### config.mk
export PLATFORM = asap7
export DESIGN_NAME = motor_off_timer_flat
export DESIGN_NICKNAME = d
export VERILOG_FILES = /design/src/rtl/motor_off_timer_pkg.sv /design/src/rtl/motor_off_timer_if.sv /design/src/rtl/motor_off_timer_tick_prescaler.sv /design/src/rtl/motor_off_timer.sv /design/src/flat_wrapper.sv
export SDC_FILE = /design/constraint.sdc
export NUM_CORES = 1
export LEC_CHECK = 0
export BUFFER_PORTS_ARGS = -buffer_cell BUFx2_ASAP7_75t_R
export CORE_ASPECT_RATIO = 2
export CORE_MARGIN = 1.5
export CORE_UTILIZATION = 55
export CORNER = TC
export CTS_CLUSTER_DIAMETER = 20
export DETAILED_ROUTE_END_ITERATION = 10
export GPL_TIMING_DRIVEN = 0
export PLACE_DENSITY_LB_ADDON = 0.25
export SETUP_SLACK_MARGIN = 2.0
export SLEW_MARGIN = 20
export SYNTH_ARGS = -nofsm -noshare
export SYNTH_HDL_FRONTEND = slang
export SYNTH_SLANG_ARGS = --single-unit
### constraint.sdc
# times in ps, capacitances in fF
create_clock -name i_clk -period 691 [get_ports i_clk]
set_input_delay 103.65 -clock i_clk [delete_from_list [all_inputs] [get_ports i_clk]]
set_output_delay 103.65 -clock i_clk [all_outputs]
set_load 2 [all_outputs]
### src/rtl/motor_off_timer_pkg.sv
// Shared definitions for the fan-motor auto-off timer and its neighbours
// (seven-segment display, PWM state FSM).
//   state_e       : countdown FSM state encoding
//   DEF_TICK_DIV  : default clock cycles per one-second tick
//   DEF_UNIT_SEC  : default seconds per unit of the time-select value
//   DEF_REM_W     : default remaining-seconds counter width (holds 31*60)
package motor_timer_pkg;

  typedef enum logic [1:0] {
    ST_IDLE    = 2'd0,
    ST_COUNT   = 2'd1,
    ST_EXPIRED = 2'd2
  } state_e;

  localparam int unsigned DEF_TICK_DIV = 100_000_000;
  localparam int unsigned DEF_UNIT_SEC = 60;
  localparam int unsigned DEF_REM_W    = 11;

endpackage

### src/rtl/motor_off_timer_if.sv
// Control/status bundle between the auto-off timer and its environment.
//   i_timeSet  : selected duration in units (0 = no timer)
//   i_run      : motor running
//   o_remain   : remaining seconds
//   o_active   : countdown in progress
//   o_expire   : single-cycle expiry pulse
//   o_forceOff : level request to the PWM FSM to turn the motor off
// master = environment (time-select / PWM FSM / display), slave = timer.
interface motor_off_timer_if #(
  parameter int REM_W = 11
);
  logic [4:0]       i_timeSet;
  logic             i_run;
  logic [REM_W-1:0] o_remain;
  logic             o_active;
  logic             o_expire;
  logic             o_forceOff;

  modport master (
    output i_timeSet, i_run,
    input  o_remain, o_active, o_expire, o_forceOff
  );

  modport slave (
    input  i_timeSet, i_run,
    output o_remain, o_active, o_expire, o_forceOff
  );
endinterface

### src/rtl/motor_off_timer_tick_prescaler.sv
// One-second tick generator for the auto-off timer.
//   i_clk     : system clock
//   i_reset_n : synchronous active-low reset
//   i_clear   : forces the count back to 0 (wins over counting)
//   o_tick    : high on the cycle the count equals TICK_DIV-1
module tick_prescaler
  import motor_timer_pkg::*;
#(
  parameter int unsigned TICK_DIV = DEF_TICK_DIV
) (
  input  logic i_clk,
  input  logic i_reset_n,
  input  logic i_clear,
  output logic o_tick
);

  localparam int unsigned CNT_W = (TICK_DIV > 1) ? $clog2(TICK_DIV) : 1;
  localparam logic [CNT_W-1:0] CNT_LAST = CNT_W'(TICK_DIV - 1);

  logic [CNT_W-1:0] cnt_q, cnt_d;

  always_comb begin
    cnt_d = cnt_q;
    if (i_clear) begin
      cnt_d = '0;
    end else if (cnt_q == CNT_LAST) begin
      cnt_d = '0;
    end else begin
      cnt_d = cnt_q + CNT_W'(1);
    end
  end

  always_ff @(posedge i_clk) begin
    if (!i_reset_n) begin
      cnt_q <= '0;
    end else begin
      cnt_q <= cnt_d;
    end
  end

  assign o_tick = (cnt_q == CNT_LAST);

endmodule

### src/rtl/motor_off_timer.sv
// Auto-off countdown controller for the fan motor. Loads the selected
// duration while the motor runs, counts it down in one-second ticks and
// then holds a force-off request until the motor is seen stopped.
//   i_clk     : system clock, all logic on its rising edge
//   i_reset_n : synchronous active-low reset
//   bus       : motor_off_timer_if slave (time select, run, status outputs)
//
// state      | meaning
// -----------+-----------------------------------------------
// ST_IDLE    | no countdown, remain = 0, prescaler held clear
// ST_COUNT   | counting down remaining seconds
// ST_EXPIRED | countdown finished, forcing the motor off
module motor_off_timer
  import motor_timer_pkg::*;
#(
  parameter int unsigned TICK_DIV = DEF_TICK_DIV,
  parameter int unsigned UNIT_SEC = DEF_UNIT_SEC,
  parameter int unsigned REM_W    = DEF_REM_W
) (
  input  logic               i_clk,
  input  logic               i_reset_n,
  motor_off_timer_if.slave   bus
);

  localparam logic [REM_W-1:0] UNIT_W = REM_W'(UNIT_SEC);

  state_e           state_q, state_d;
  logic [REM_W-1:0] remain_q, remain_d;
  logic [4:0]       set_q, set_d;
  logic             expire_q, expire_d;
  logic             presc_clear;
  logic             tick;
  logic [REM_W-1:0] load_val;
  logic             ts_changed;

  tick_prescaler #(
    .TICK_DIV (TICK_DIV)
  ) u_presc (
    .i_clk     (i_clk),
    .i_reset_n (i_reset_n),
    .i_clear   (presc_clear),
    .o_tick    (tick)
  );

  assign load_val   = REM_W'(bus.i_timeSet) * UNIT_W;
  assign ts_changed = (bus.i_timeSet != set_q);

  always_ff @(posedge i_clk) begin
    if (!i_reset_n) begin
      state_q  <= ST_IDLE;
      remain_q <= '0;
      set_q    <= '0;
      expire_q <= 1'b0;
    end else begin
      state_q  <= state_d;
      remain_q <= remain_d;
      set_q    <= set_d;
      expire_q <= expire_d;
    end
  end

  // Priority inside COUNT: run drop, then time-select change, then tick.
  // A run drop or reload on the final tick therefore suppresses expiry.
  always_comb begin
    state_d     = state_q;
    remain_d    = remain_q;
    set_d       = set_q;
    expire_d    = 1'b0;
    presc_clear = 1'b0;
    unique case (state_q)
      ST_IDLE: begin
        presc_clear = 1'b1;
        remain_d    = '0;
        if (bus.i_run && (bus.i_timeSet != 5'd0)) begin
          state_d  = ST_COUNT;
          remain_d = load_val;
          set_d    = bus.i_timeSet;
        end
      end
      ST_COUNT: begin
        if (!bus.i_run) begin
          state_d     = ST_IDLE;
          remain_d    = '0;
          presc_clear = 1'b1;
        end else if (ts_changed) begin
          set_d       = bus.i_timeSet;
          presc_clear = 1'b1;
          if (bus.i_timeSet == 5'd0) begin
            state_d  = ST_IDLE;
            remain_d = '0;
          end else begin
            remain_d = load_val;
          end
        end else if (tick) begin
          if (remain_q == REM_W'(1)) begin
            state_d  = ST_EXPIRED;
            remain_d = '0;
            expire_d = 1'b1;
          end else if (remain_q != '0) begin
            remain_d = remain_q - REM_W'(1);
          end
        end
      end
      ST_EXPIRED: begin
        presc_clear = 1'b1;
        remain_d    = '0;
        if (!bus.i_run) begin
          state_d = ST_IDLE;
        end
      end
      default: begin
        state_d     = ST_IDLE;
        remain_d    = '0;
        presc_clear = 1'b1;
      end
    endcase
  end

  always_comb begin
    bus.o_remain   = remain_q;
    bus.o_active   = (state_q == ST_COUNT);
    bus.o_forceOff = (state_q == ST_EXPIRED);
    bus.o_expire   = expire_q;
  end

endmodule

### src/flat_wrapper.sv
// flat-port wrapper written by rule: the top's interface ports become plain ports
module motor_off_timer_flat import motor_timer_pkg::*;
#(
  parameter int unsigned TICK_DIV = DEF_TICK_DIV,
  parameter int unsigned UNIT_SEC = DEF_UNIT_SEC,
  parameter int unsigned REM_W    = DEF_REM_W
)
  (i_clk, i_reset_n, bus_i_timeSet, bus_i_run, bus_o_remain, bus_o_active, bus_o_expire, bus_o_forceOff);
  motor_off_timer_if #(.REM_W(REM_W)) bus_i ();
  input  logic i_clk;
  input  logic i_reset_n;
  input wire logic [$bits(bus_i.i_timeSet)-1:0] bus_i_timeSet;
  input wire logic [$bits(bus_i.i_run)-1:0] bus_i_run;
  output wire logic [$bits(bus_i.o_remain)-1:0] bus_o_remain;
  output wire logic [$bits(bus_i.o_active)-1:0] bus_o_active;
  output wire logic [$bits(bus_i.o_expire)-1:0] bus_o_expire;
  output wire logic [$bits(bus_i.o_forceOff)-1:0] bus_o_forceOff;
  assign bus_i.i_timeSet = bus_i_timeSet;
  assign bus_i.i_run = bus_i_run;
  assign bus_o_remain = bus_i.o_remain;
  assign bus_o_active = bus_i.o_active;
  assign bus_o_expire = bus_i.o_expire;
  assign bus_o_forceOff = bus_i.o_forceOff;
  motor_off_timer #(.TICK_DIV(TICK_DIV), .UNIT_SEC(UNIT_SEC), .REM_W(REM_W)) u_core (.i_clk(i_clk), .i_reset_n(i_reset_n), .bus(bus_i));
endmodule
# ---- Word level (Yosys, flattened, before mapping)
# Index checks and enable logic that the tools add are counted.
dict set report classes {
  add_sub_neg 2
  n_mul 1
  eq_ne 13
  muxes 24
  bitwise 4
  reduce_logical 11
}
# cell n
set ops {}
lappend ops {{11-bit 2-to-1 mux} 7}
lappend ops {{27-bit by 1-bit adder with 27-bit output, second input constant} 1}
lappend ops {{27-bit equality test, second input constant} 1}
lappend ops {{11-bit case mux with 2 select lines} 1}
lappend ops {{5-bit 2-to-1 mux} 3}
lappend ops {{2-bit 2-to-1 mux} 7}
lappend ops {{11-bit by 1-bit equality test with 1-bit output, second input constant} 1}
lappend ops {{11-bit nonzero test} 1}
lappend ops {{11-bit by 1-bit subtractor with 11-bit output, second input constant} 1}
lappend ops {{5-bit case mux with 2 select lines} 1}
lappend ops {{5-bit by 4-bit multiplier with 9-bit output, second input constant} 1}
lappend ops {{4-bit by 2-bit != test with 1-bit output, second input constant} 2}
lappend ops {{2-bit case mux with 3 select lines} 1}
lappend ops {{5-bit logical NOT} 1}
lappend ops {{5-bit by 2-bit != test with 1-bit output, second input constant} 1}
lappend ops {{5-bit != test} 1}
lappend ops {{5-bit AND reduction} 1}
lappend ops {{5-bit nonzero test} 1}
lappend ops {{5-bit OR reduction} 1}
lappend ops {{1-bit 2-to-1 mux} 4}
lappend ops {{2-bit by 1-bit != test with 1-bit output, second input constant} 2}
lappend ops {{2-bit != test, second input constant} 2}
lappend ops {{4-bit != test, second input constant} 1}
lappend ops {{1-bit NOT} 4}
lappend ops {{other kinds (8)} 8}
dict set report totals {
  ff_bits 46
  input_bits 8
  out_inout_bits 14
  wordCells 60
}

# ---- Logic depth before layout (Yosys ltp)
# Gate-level depths: netlist of run 1.
dict set report depth {
  word_depth 7
  depth_mapped 12
  depth_no_buf 11
}

# ---- Modules after synthesis
# A second synthesis of run 1 with hierarchy kept.
dict set report unflattened {
  cells_unflattened 340
  area_unflattened_um2 42.938
}
# mod n_inst cells_per_inst area_per_inst_um2 seq_area_each_um2
set modules_own_cells {}
lappend modules_own_cells {motor_off_timer 1 206 24.859 5.540}
lappend modules_own_cells {tick_prescaler 1 134 18.079 7.873}

# ---- Worst setup path before layout of run 1
# No wires, ideal clock.
dict set report synth_timing {
  kind {input -> register}
  startpoint {input port bus_i_timeSet[1]}
  endpoint {register u_core.remain_q[10] (netlist: u_core.bus.o_remain[10])}
  setup_ps 17.9
  arrival_ps 462.8
  path_slack_ps 210.2
  path_stages 11
  path_cell_list {BUFx2 INVx1 FAx1 INVx1 FAx1 INVx1 OR3x1 AND5x1 OR2x2 OA211x2 OA21x2}
}
dict set report synth_via {
  elab_chain_len 5
  elab_cells_between_ends 13
  classes_between {mul: 1; eq/ne: 3; mux: 5; reduce/logical: 4}
}
# item line_no
set synth_rtl {}
lappend synth_rtl {{start: declaration} flat_wrapper.sv:12} ;# input wire logic [$bits(bus_i.i_timeSet)-1:0] bus_i_timeSet;
lappend synth_rtl {{5-bit by 4-bit multiplier with 9-bit output or 5-bit logical NOT (tied branches)} {motor_off_timer.sv:45, motor_off_timer.sv:88}}
lappend synth_rtl {{11-bit 2-to-1 mux} motor_off_timer.sv:88} ;# if (bus.i_timeSet == 5'd0) begin
lappend synth_rtl {{11-bit 2-to-1 mux} motor_off_timer.sv:85} ;# end else if (ts_changed) begin
lappend synth_rtl {{11-bit 2-to-1 mux} motor_off_timer.sv:81} ;# if (!bus.i_run) begin
lappend synth_rtl {{11-bit case mux with 2 select lines} motor_off_timer.sv:70} ;# unique case (state_q)
lappend synth_rtl {{end signal: assignment} motor_off_timer.sv:56} ;# remain_q <= remain_d;
lappend synth_rtl {{end: declaration} motor_off_timer.sv:28} ;# logic [REM_W-1:0] remain_q, remain_d;
# Several ways; a longest one is shown, not always the timed one.
# A chain may end at the register's enable or synchronous reset.

# ---- Worst setup path after layout of run 1
dict set report layout_timing {
  startpoint {input port bus_i_timeSet[2]}
  endpoint {register u_core.remain_q[10] (netlist: u_core.bus.o_remain[10])}
}
# The elaborated chain is that of the path after synthesis.

==> metrics.txt, run 1 <==
Final Critical Period 490 ps; largest cells by area after synthesis DFFHQNx1, NAND2x1, XNOR2x2; crit-path max FO 9; layout net count 360; clock tree buffer depth 2; WL per Instance 1.70 µm; vias per cell 6.46; worst hold margin 65.5 ps; biggest area consumer among synthesized cells DFFHQNx1; CP required 737 ps; number of global-route vias before repair 2827; Peak VDD IR 0.00100 V; Seq/Total Area, Yosys 33.1%; post-CTS setup buffer count 0; fill cell count 424; Syn Nets 333; FF+latch count, synth 46; H-tree depth 2; Post-synth top flop DFFHQNx1; Non-Filler Cell Area, Final 45.5 µm²; part of the power in combinational logic 30.7%; first-pass GRT wire length 1240 µm; DR iter-0 viols 54; Pleak 38.6 nW; switch share 28.6%; drt drc 0; WS Path Type primary input to flip-flop; clock share of power 24.6%; HP Class flip-flop to flip-flop; internal power 0.140 mW; clock-pin slew on the worst setup and hold paths 26 ps; Setup TNS 0 ps; synthesized area 40.6 µm²; Ant. Diodes 0; Critical Path AT 536 ps; vias post-DR 2825; share of layout cells above drive strength 1 39.3%; cts-stage hold buffer count 0; Rows 44; DRT Wirelength 742 µm; Inserted Clock Buffers 5; Async S/R FF share, synth 0%; RSZ-0062 raised after global routing false; hpwl dp 582 µm; max cap viols 0; Routed Antenna Nets 0; CTS tree done; Die Height 15.1 µm; Post-Syn Instances 321; die area 137 µm²; Slew Limit Fails 0; clock tree sinks 46; clock root buffer BUFx4; gpl congestion 0.579; final hold violations 0; initial core utilization 56.5%; placed instance count 429; Power Dens Cells 4320 mW/mm²; Skew-Pair Late Insertion Delay 57 ps; Least-Margin Pin Slew 115 ps; status complete, no violations; Syn Area/Cell 0.126 µm²; Die W 9.07 µm; Core Area 71.9 µm²; kind of start point of the critical path primary input; Commonest cells post-synth DFFHQNx1, NAND2x1, INVx1, AND3x1, AND2x2; share of the synthesized area in the top cell type 33.1%; port bufs 20; fmax 2.04 GHz; Setup Skew 3.43 ps; synth unique cells 31; top-count cell post-synth DFFHQNx1; final core occ 63.3%; Worst setup EP type flip-flop; I/O Pins 22; largest net degree at the start of global routing 14; Cell Area, Placed 44.6 µm²; total track usage 6.97%; Final period util 70.9%; GRT overflow 0; first-pass detailed-route iteration total 4; sequential share of power 44.7%; final non-filler cell total 437; warnings from Yosys 1; Slew HR 64.2%; Psw 0.0563 mW; post-cts resize count 0; Area Overhead vs Synth 12.1%; Final setup viols 0
==> worst max-delay path, cell delays in order <==
cell     delay (ps)
BUFx2            18
BUFx2            35
INVx1            31
FAx1             31
INVx1            21
FAx1             92
INVx1            40
OR3x1            37
AND5x1           53
OR2x2            26
OA211x2          24
OA21x2           20
==> state kept, by name (all words and copies together), names as in the netlist <==
name and cells:
u_core.bus.o_expire 1, u_core.bus.o_remain 11, u_core.set_q 5, u_core.state_q 2
u_core.u_presc.cnt_q 27
==> power groups by stage <==
| stage | combinational (mW) | clock (mW) | sequential, mW |
|---|---|---|---|
| 6_report | 0.0604 | 0.0483 | 0.0878 |
| 5_1_grt | 0.0629 | 0.0509 | 0.0881 |
| 4_1_cts | 0.0603 | 0.0486 | 0.0878 |
| 3_5_place_dp | 0.0601 | 0 | 0.0913 |
| 3_3_place_gp | 0.0597 | 0 | 0.0912 |
| 2_1_floorplan | 0.0523 | 0 | 0.0908 |
==> cell usage in the layout, fill, tap and decap left out, drive strengths merged <==
master / n
OA31: 3
FA: 4
AND3: 27
MAJ: 3
OAI22: 1
INV: 29
AND5: 3
AO32: 4
XOR2: 7
NOR3: 2
AOI21: 6
AND2: 20
DFFHQN: 46
XNOR2: 15
BUF: 43
OA211: 14
OR5: 5
OR2: 15
OA22: 1
NAND2: 33
OA21: 15
NOR2: 5
OR3: 19
AO21: 9
OAI21: 6
AND4: 6
OR4: 4
AO22: 1
AO221: 3
==> worst paths after layout <==
check	to	depth (start not counted)	start	slack (ps)
min	u_core.u_presc.cnt_q[4]	2	u_core.u_presc.cnt_q[4]	66
max reg2reg	u_core.u_presc.cnt_q[26]	8	u_core.u_presc.cnt_q[0]	252
max	u_core.bus.o_remain[10]	12	bus_i_timeSet[2]	201
min reg2reg	u_core.u_presc.cnt_q[4]	2	u_core.u_presc.cnt_q[4]	66
==> metal layers <==
| metal | track usage, % | vias to the layer above | wire (µm) |
|---|---|---|---|
| M7 | 0 | - | 0 |
| M6 | 0 | 0 | 0 |
| M5 | 2.79 | 0 | 32 |
| M4 | 1.26 | 23 | 38 |
| M3 | 17.2 | 114 | 452 |
| M2 | 11.7 | 1532 | 219 |
| M1 | - | 1156 | - |
==> cells by family (layout without fill, tap and decap cells) <==
group / Yosys count / count (layout) / share of synthesized area (%)
AO/OA/AOI/OAI: 63 / 63 / 18.1
XOR/XNOR: 22 / 22 / 8.70
adder cells (fa/ha/maj): 7 / 7 / 2.98
buffers and inverters: 44 / 72 / 5.86
flip-flops: 46 / 46 / 33.1
AND/OR/NAND/NOR: 139 / 139 / 31.3
==> through the flow <==
step	worst slack, ps	power, mW
finish	201	0.196
global route	195	0.202
CTS	210	0.197
detailed placement	145	0.151
global placement	149	0.151
floorplan	210	0.143
==> cell type report <==
cell class              instances  area [µm²]  share of cell area [%]
plain buffers                  15        1.11                    2.44
inverters                      29        1.27                    2.79
repair buffers                 20        1.46                    3.21
flip-flops and latches         46        13.4                    29.5
clock buffers                   8       0.904                    1.99
multi-input cells             231        24.8                    54.5
well taps                      88        2.57                    5.64
(Power assumes the default switching activity.)
==> run 2: changes to the inputs <==
--- a/config.mk
+++ b/config.mk
@@ -5,6 +5,7 @@
 export SDC_FILE = /design/constraint.sdc
 export NUM_CORES = 1
 export LEC_CHECK = 0
+export ABC_AREA = 1
 export BUFFER_PORTS_ARGS = -buffer_cell BUFx2_ASAP7_75t_R
 export CORE_ASPECT_RATIO = 2
 export CORE_MARGIN = 1.5
==> constraint.sdc (replaced) <==
# times in ps, capacitances in fF
create_clock -name i_clk -period 495 [get_ports i_clk]
set_input_delay 74.25 -clock i_clk [delete_from_list [all_inputs] [get_ports i_clk]]
set_output_delay 74.25 -clock i_clk [all_outputs]
set_load 2 [all_outputs]
==> run 2 against run 1 <==
Largest power group unchanged. Via count grew 14%. Die area grew 15%. Sequential share of layout area shrank 4.6 points. Register-to-register slack lost 82 ps. First-iteration DRC count shrank 56%. Synthesized cell count grew 27%. Sequential cell count is the same.
==> metrics.txt, run 2 <==
status complete, no violations; post-CTS setup buffer count 0; Ant. Diodes 0; Largest stage delay, worst path 109 ps; hpwl dp 749 µm; setup ws final 47.5 ps; Peak VDD IR 0.00167 V; sequential share of power 43.6%; Non-Filler Cell Area, Final 53.8 µm²; Die W 9.65 µm; I/O Pins 22; clock tree sinks 46; M3 global-route usage 19.2%; Skew-Pair Late Insertion Delay 59 ps; WS Path Type primary input to flip-flop; Cell Area, Placed 52.9 µm²; DR iter-0 viols 24; clock tree buffer depth 2; Final Critical Period 447 ps; H-tree depth 2; FF+latch count, synth 46; total track usage 7.27%; first-pass GRT wire length 1460 µm; Final period util 90.4%; area of the multi-input gates 31.1 µm²; crit-path most repeated cell INVx1; Core Area 85.4 µm²; post-cts resize count 0; Post-synth top flop DFFHQNx1; internal power 0.183 mW; initial core utilization 57.0%; Psw 0.0899 mW; total power 0.273 mW; DRT Wirelength 875 µm; Least-Margin Pin Slew 129 ps; Slew Limit Fails 0; Inserted Clock Buffers 5; Die Height 16.3 µm; final non-filler cell total 532; synthesized area 48.7 µm²; part of the power in combinational logic 31.4%; Slew HR 59.7%; RSZ-0062 raised after global routing false; synth unique cells 39; layout net count 447; Routed Antenna Nets 0; Critical Path AT 493 ps; storage element area 13.4 µm²; drt drc 0; share of the synthesized area in the top cell type 27.6%; clock root buffer BUFx4; Critical Path Slowest Stage Cell FAx1; Commonest cells post-synth INVx1, DFFHQNx1, NOR2x1, NAND2x1, AOI21x1; fill cell count 491; clock-pin slew on the worst setup and hold paths 25 ps; Area Overhead vs Synth 10.6%; gr busiest metal M3; crit-path max FO 9; fmax 2.23 GHz; Setup Skew 4.45 ps; Largest Register u_core.u_presc.cnt_q; warnings from Yosys 1; CP required 540 ps; Seq/Total Area, Yosys 27.6%; max cap viols 0; biggest area consumer among synthesized cells DFFHQNx1; gpl congestion 0.524; Syn Nets 420; GRT overflow 0; commonest non-fill, non-tap cells in the layout INVx1, DFFHQNx1, NOR2x1; top-count cell post-synth INVx1; vias post-DR 3234; vias per cell 6.08; CTS tree done; share of layout cells above drive strength 1 22.7%; HP Class primary input to flip-flop; kind of start point of the critical path primary input; WL per Instance 1.64 µm; Pleak 42.2 nW; largest cells by area after synthesis DFFHQNx1, AOI21x1, NOR2x1; worst hold margin 41.2 ps; Worst setup EP type flip-flop; commonest non-fill, non-tap cell in the layout INVx1; final hold violations 0; Power Dens Cells 5070 mW/mm²; Async S/R FF share, synth 0%; Final setup viols 0; Syn Area/Cell 0.119 µm²; worst path cell trace BUFx2, BUFx12f, INVx1, FAx1, INVx1, AOI21x1, OAI21x1, NAND3x1, NAND2x1, INVx1, OR3x1, AO21x1, AOI21x1; die area 157 µm²; port bufs 20; M4 usage 1.57%; number of global-route vias before repair 3340; Post-Syn Instances 408; clock share of power 25.0%; M2 Usage GRT 11.2%; placed instance count 524; largest net degree at the start of global routing 14; cts-stage hold buffer count 0; first-pass detailed-route iteration total 4; max FFs per register 27; pre-CTS WS -19.8 ps; switch share 33.0%; Rows 48
[run 2: final cells by class]
cell class                      count  area share (%)
Buffer                              6            1.68
Multi-Input combinational cell    284            57.7
Inverter                           72            6.12
Clock buffer                        8            1.68
Timing Repair Buffer               20            2.71
Tap cell                           96            5.20
Sequential cell                    46            24.9
[run 2: worst max-delay path, delay by kind of cell]
family                     cells  cell delay (ps)
adders and majority gates      1              109
and+or+nand+nor                3               83
buffers and inverters          5              136
AOI/OAI and AO/OA              4               87
[run 2: power groups by stage]
| stage | Sequential (mW) | Clock (mW) | Combinational (mW) |
|---|---|---|---|
| 3_3_place_gp | 0.123 | 0 | 0.0850 |
| 2_1_floorplan | 0.123 | 0 | 0.0741 |
| 5_1_grt | 0.119 | 0.0721 | 0.0901 |
| 3_5_place_dp | 0.124 | 0 | 0.0858 |
| 4_1_cts | 0.119 | 0.0693 | 0.0860 |
| 6_report | 0.119 | 0.0682 | 0.0857 |
[run 2: kinds of logic (layout without fill, tap and decap cells)]
kind of cell | count (synthesis) | after routing | share of synthesized area, %
and+or+nand+nor | 171 | 171 | 35.5
AOI/OAI and AO/OA | 94 | 94 | 21.7
buffers and inverters | 78 | 106 | 8.63
DFF | 46 | 46 | 27.6
xor gates and xnor gates | 15 | 15 | 5.00
adders and majority gates | 4 | 4 | 1.68
[run 2: worst paths after layout]
kind              slack [ps]                     start                  endpoint  cells past startpoint
setup reg to reg         170   u_core.u_presc.cnt_q[2]  u_core.u_presc.cnt_q[19]                     11
hold / removal            41          bus_i_timeSet[0]           u_core.set_q[0]                      3
hold reg to reg           62  u_core.u_presc.cnt_q[26]  u_core.u_presc.cnt_q[26]                      1
setup / recovery          48          bus_i_timeSet[1]    u_core.bus.o_remain[7]                     13
[run 2: stage by stage]
step / utilization [%] / setup TNS (ps)
final: 63.1 / 0
after global routing: 63.1 / 0
after CTS: 63.1 / 0
after detailed placement: 62.0 / -28.0
after global placement: 62.0 / -11.7
after floorplan: - / 0
[run 2: metal layers]
| metal | vias to the layer above | part of all wire (%) | wire length (µm) |
|---|---|---|---|
| M5 | 2 | 3.0 | 26 |
| M6 | 0 | 0 | 0 |
| M1 | 1356 | - | - |
| M2 | 1769 | 29 | 256 |
| M4 | 20 | 3.5 | 31 |
| M7 | - | 0 | 0 |
| M3 | 87 | 64 | 560 |
==> run 3: changes to the inputs <==
--- a/config.mk
+++ b/config.mk
@@ -6,13 +6,13 @@
 export NUM_CORES = 1
 export LEC_CHECK = 0
 export ABC_AREA = 1
-export BUFFER_PORTS_ARGS = -buffer_cell BUFx2_ASAP7_75t_R
 export CORE_ASPECT_RATIO = 2
 export CORE_MARGIN = 1.5
 export CORE_UTILIZATION = 55
 export CORNER = TC
 export CTS_CLUSTER_DIAMETER = 20
 export DETAILED_ROUTE_END_ITERATION = 10
+export DONT_BUFFER_PORTS = 1
 export GPL_TIMING_DRIVEN = 0
 export PLACE_DENSITY_LB_ADDON = 0.25
 export SETUP_SLACK_MARGIN = 2.0
==> constraint.sdc (replaced) <==
# times in ps, capacitances in fF
create_clock -name i_clk -period 413 [get_ports i_clk]
set_input_delay 61.95 -clock i_clk [delete_from_list [all_inputs] [get_ports i_clk]]
set_output_delay 61.95 -clock i_clk [all_outputs]
set_load 2 [all_outputs]
==> run 3 against run 2 <==
Utilization shrank 1.5 points. Sequential share of layout area rose by 0.59 points. Global-route usage fell by 0.27 points. Critical path type unchanged. Critical path depth decreased by 1. Clock skew grew 1.7 ps. Worst setup slack lost 24 ps. Combinational power up 14%. Largest power group unchanged. Sequential cell count stayed put.
==> metrics.txt, run 3 (synthesis results as in run 2) <==
final hold violations 0; die area 157 µm²; WS Path Type primary input to flip-flop; largest net degree at the start of global routing 14; total power 0.332 mW; post-CTS setup buffer count 0; Core Area 85.4 µm²; max cap viols 0; Die Height 16.3 µm; DRT Wirelength 849 µm; CP required 459 ps; vias post-DR 3122; Slew Limit Fails 0; port bufs 0; kind of start point of the critical path primary input; Largest Register u_core.u_presc.cnt_q; Power Dens Cells 6310 mW/mm²; Final setup viols 0; Slew HR 58.1%; commonest non-fill, non-tap cells in the layout INVx1, DFFHQNx1, NOR2x1; DR iter-0 viols 34; Hold Crit Depth 2; final core occ 61.6%; Final period util 94.4%; Peak VDD IR 0.00240 V; Ant. Diodes 0; final non-filler cell total 511; worst hold margin 12.5 ps; worst path cell trace BUFx12f, INVx5, FAx1, INVx1, AOI21x1, OAI21x1, NAND3x1, NAND2x1, INVx1, OR3x1, AO21x1, AOI21x1; Skew-Pair Late Insertion Delay 60 ps; Die W 9.65 µm; RR Startpoint u_core.bus.o_remain[0]; Critical Path Slowest Stage Cell FAx1; Critical Path AT 436 ps; I/O Pins 22; worst hold endpoint u_core.state_q[1]; CP delay by family, top adder cells; setup ws final 23.3 ps; drt drc 0; clock-pin slew on the worst setup and hold paths 29 ps; total track usage 6.99%; RSZ-0062 raised after global routing false; WL per Instance 1.66 µm; first-pass GRT wire length 1400 µm; placed instance count 504; clock root buffer BUFx4; number of global-route vias before repair 3182; status complete, no violations; fmax 2.57 GHz; gpl congestion 0.563; Worst setup EP type flip-flop; pre-CTS WS -43.2 ps; clock tree sinks 46; Largest stage delay, worst path 106 ps; post-cts resize count 0; max FFs per register 27; clock tree buffer depth 2; layout net count 427; hpwl dp 724 µm; H-tree depth 2; initial core utilization 57.0%; R2R cell count 11; Setup Skew 6.17 ps; GRT overflow 0; Least-Margin Pin Slew 134 ps; vias per cell 6.11; Inserted Clock Buffers 5; cts-stage hold buffer count 0; Area Overhead vs Synth 8.03%; Reg2Reg Setup Slack 84 ps; Rows 48; commonest non-fill, non-tap cell in the layout INVx1; CTS tree done; Worst Min Path Start bus_i_run; share of layout cells above drive strength 1 19.3%; reg2reg end u_core.bus.o_remain[8]; HP Class primary input to flip-flop; first-pass detailed-route iteration total 3; Routed Antenna Nets 0; Pleak 40.7 nW; fill cell count 514; Buf/Inv on CP 4; Final Critical Period 390 ps; crit-path max FO 9
-- run 3: changes by cell type in the layout (fill, tap and decap cells not counted) --
cell,change
BUFx2,-20
INVx3,+1
BUFx24,+1
BUFx10,-1
BUFx4f,-1
INVx1,-2
INVx5,+1
-- run 3: worst max-delay path by stage --
stage,from,endpoint,slack (ps),cells past startpoint
detailed placement,bus_i_timeSet[1],u_core.bus.o_remain[7],-43,12
floorplan,bus_i_timeSet[1],u_core.bus.o_remain[7],-0.9,12
global route,bus_i_timeSet[1],u_core.bus.o_remain[7],5,12
CTS,bus_i_timeSet[1],u_core.bus.o_remain[7],24,12
finish,bus_i_timeSet[1],u_core.bus.o_remain[7],23,12
global placement,bus_i_timeSet[1],u_core.bus.o_remain[7],-34,12
-- run 3: cell type report --
cell class                      count  area [µm²]  area share (%)
Sequential cell                    46        13.4            25.5
Clock buffer                        7        1.02            1.94
Buffer                              6       0.904            1.72
Tap cell                           96        2.80            5.32
Multi-Input combinational cell    284        31.1            59.1
Inverter                           72        3.38            6.43
-- run 3: power breakdown --
part | internal (mW) | switching, mW
combinational | 0.0399 | 0.0578
sequential | 0.137 | 0.00490
clock | 0.0485 | 0.0430
-- run 3: layer usage --
layer	track usage [%]	wire length, µm	share of wire [%]	vias to the layer above
M7	0	0	0	-
M4	2.10	52	6.1	25
M3	17.9	524	62	97
M2	10.9	240	28	1686
M5	2.19	32	3.8	0
M6	0	0	0	0
M1	-	-	-	1314
-- run 3: stage by stage --
| step | cell area, µm² | setup TNS, ps |
|---|---|---|
| after floorplan | 48.8 | -0.853 |
| after global routing | 52.6 | 0 |
| after CTS | 52.6 | 0 |
| after detailed placement | 51.6 | -103 |
| final | 52.6 | 0 |
| after global placement | 51.6 | -67.7 |
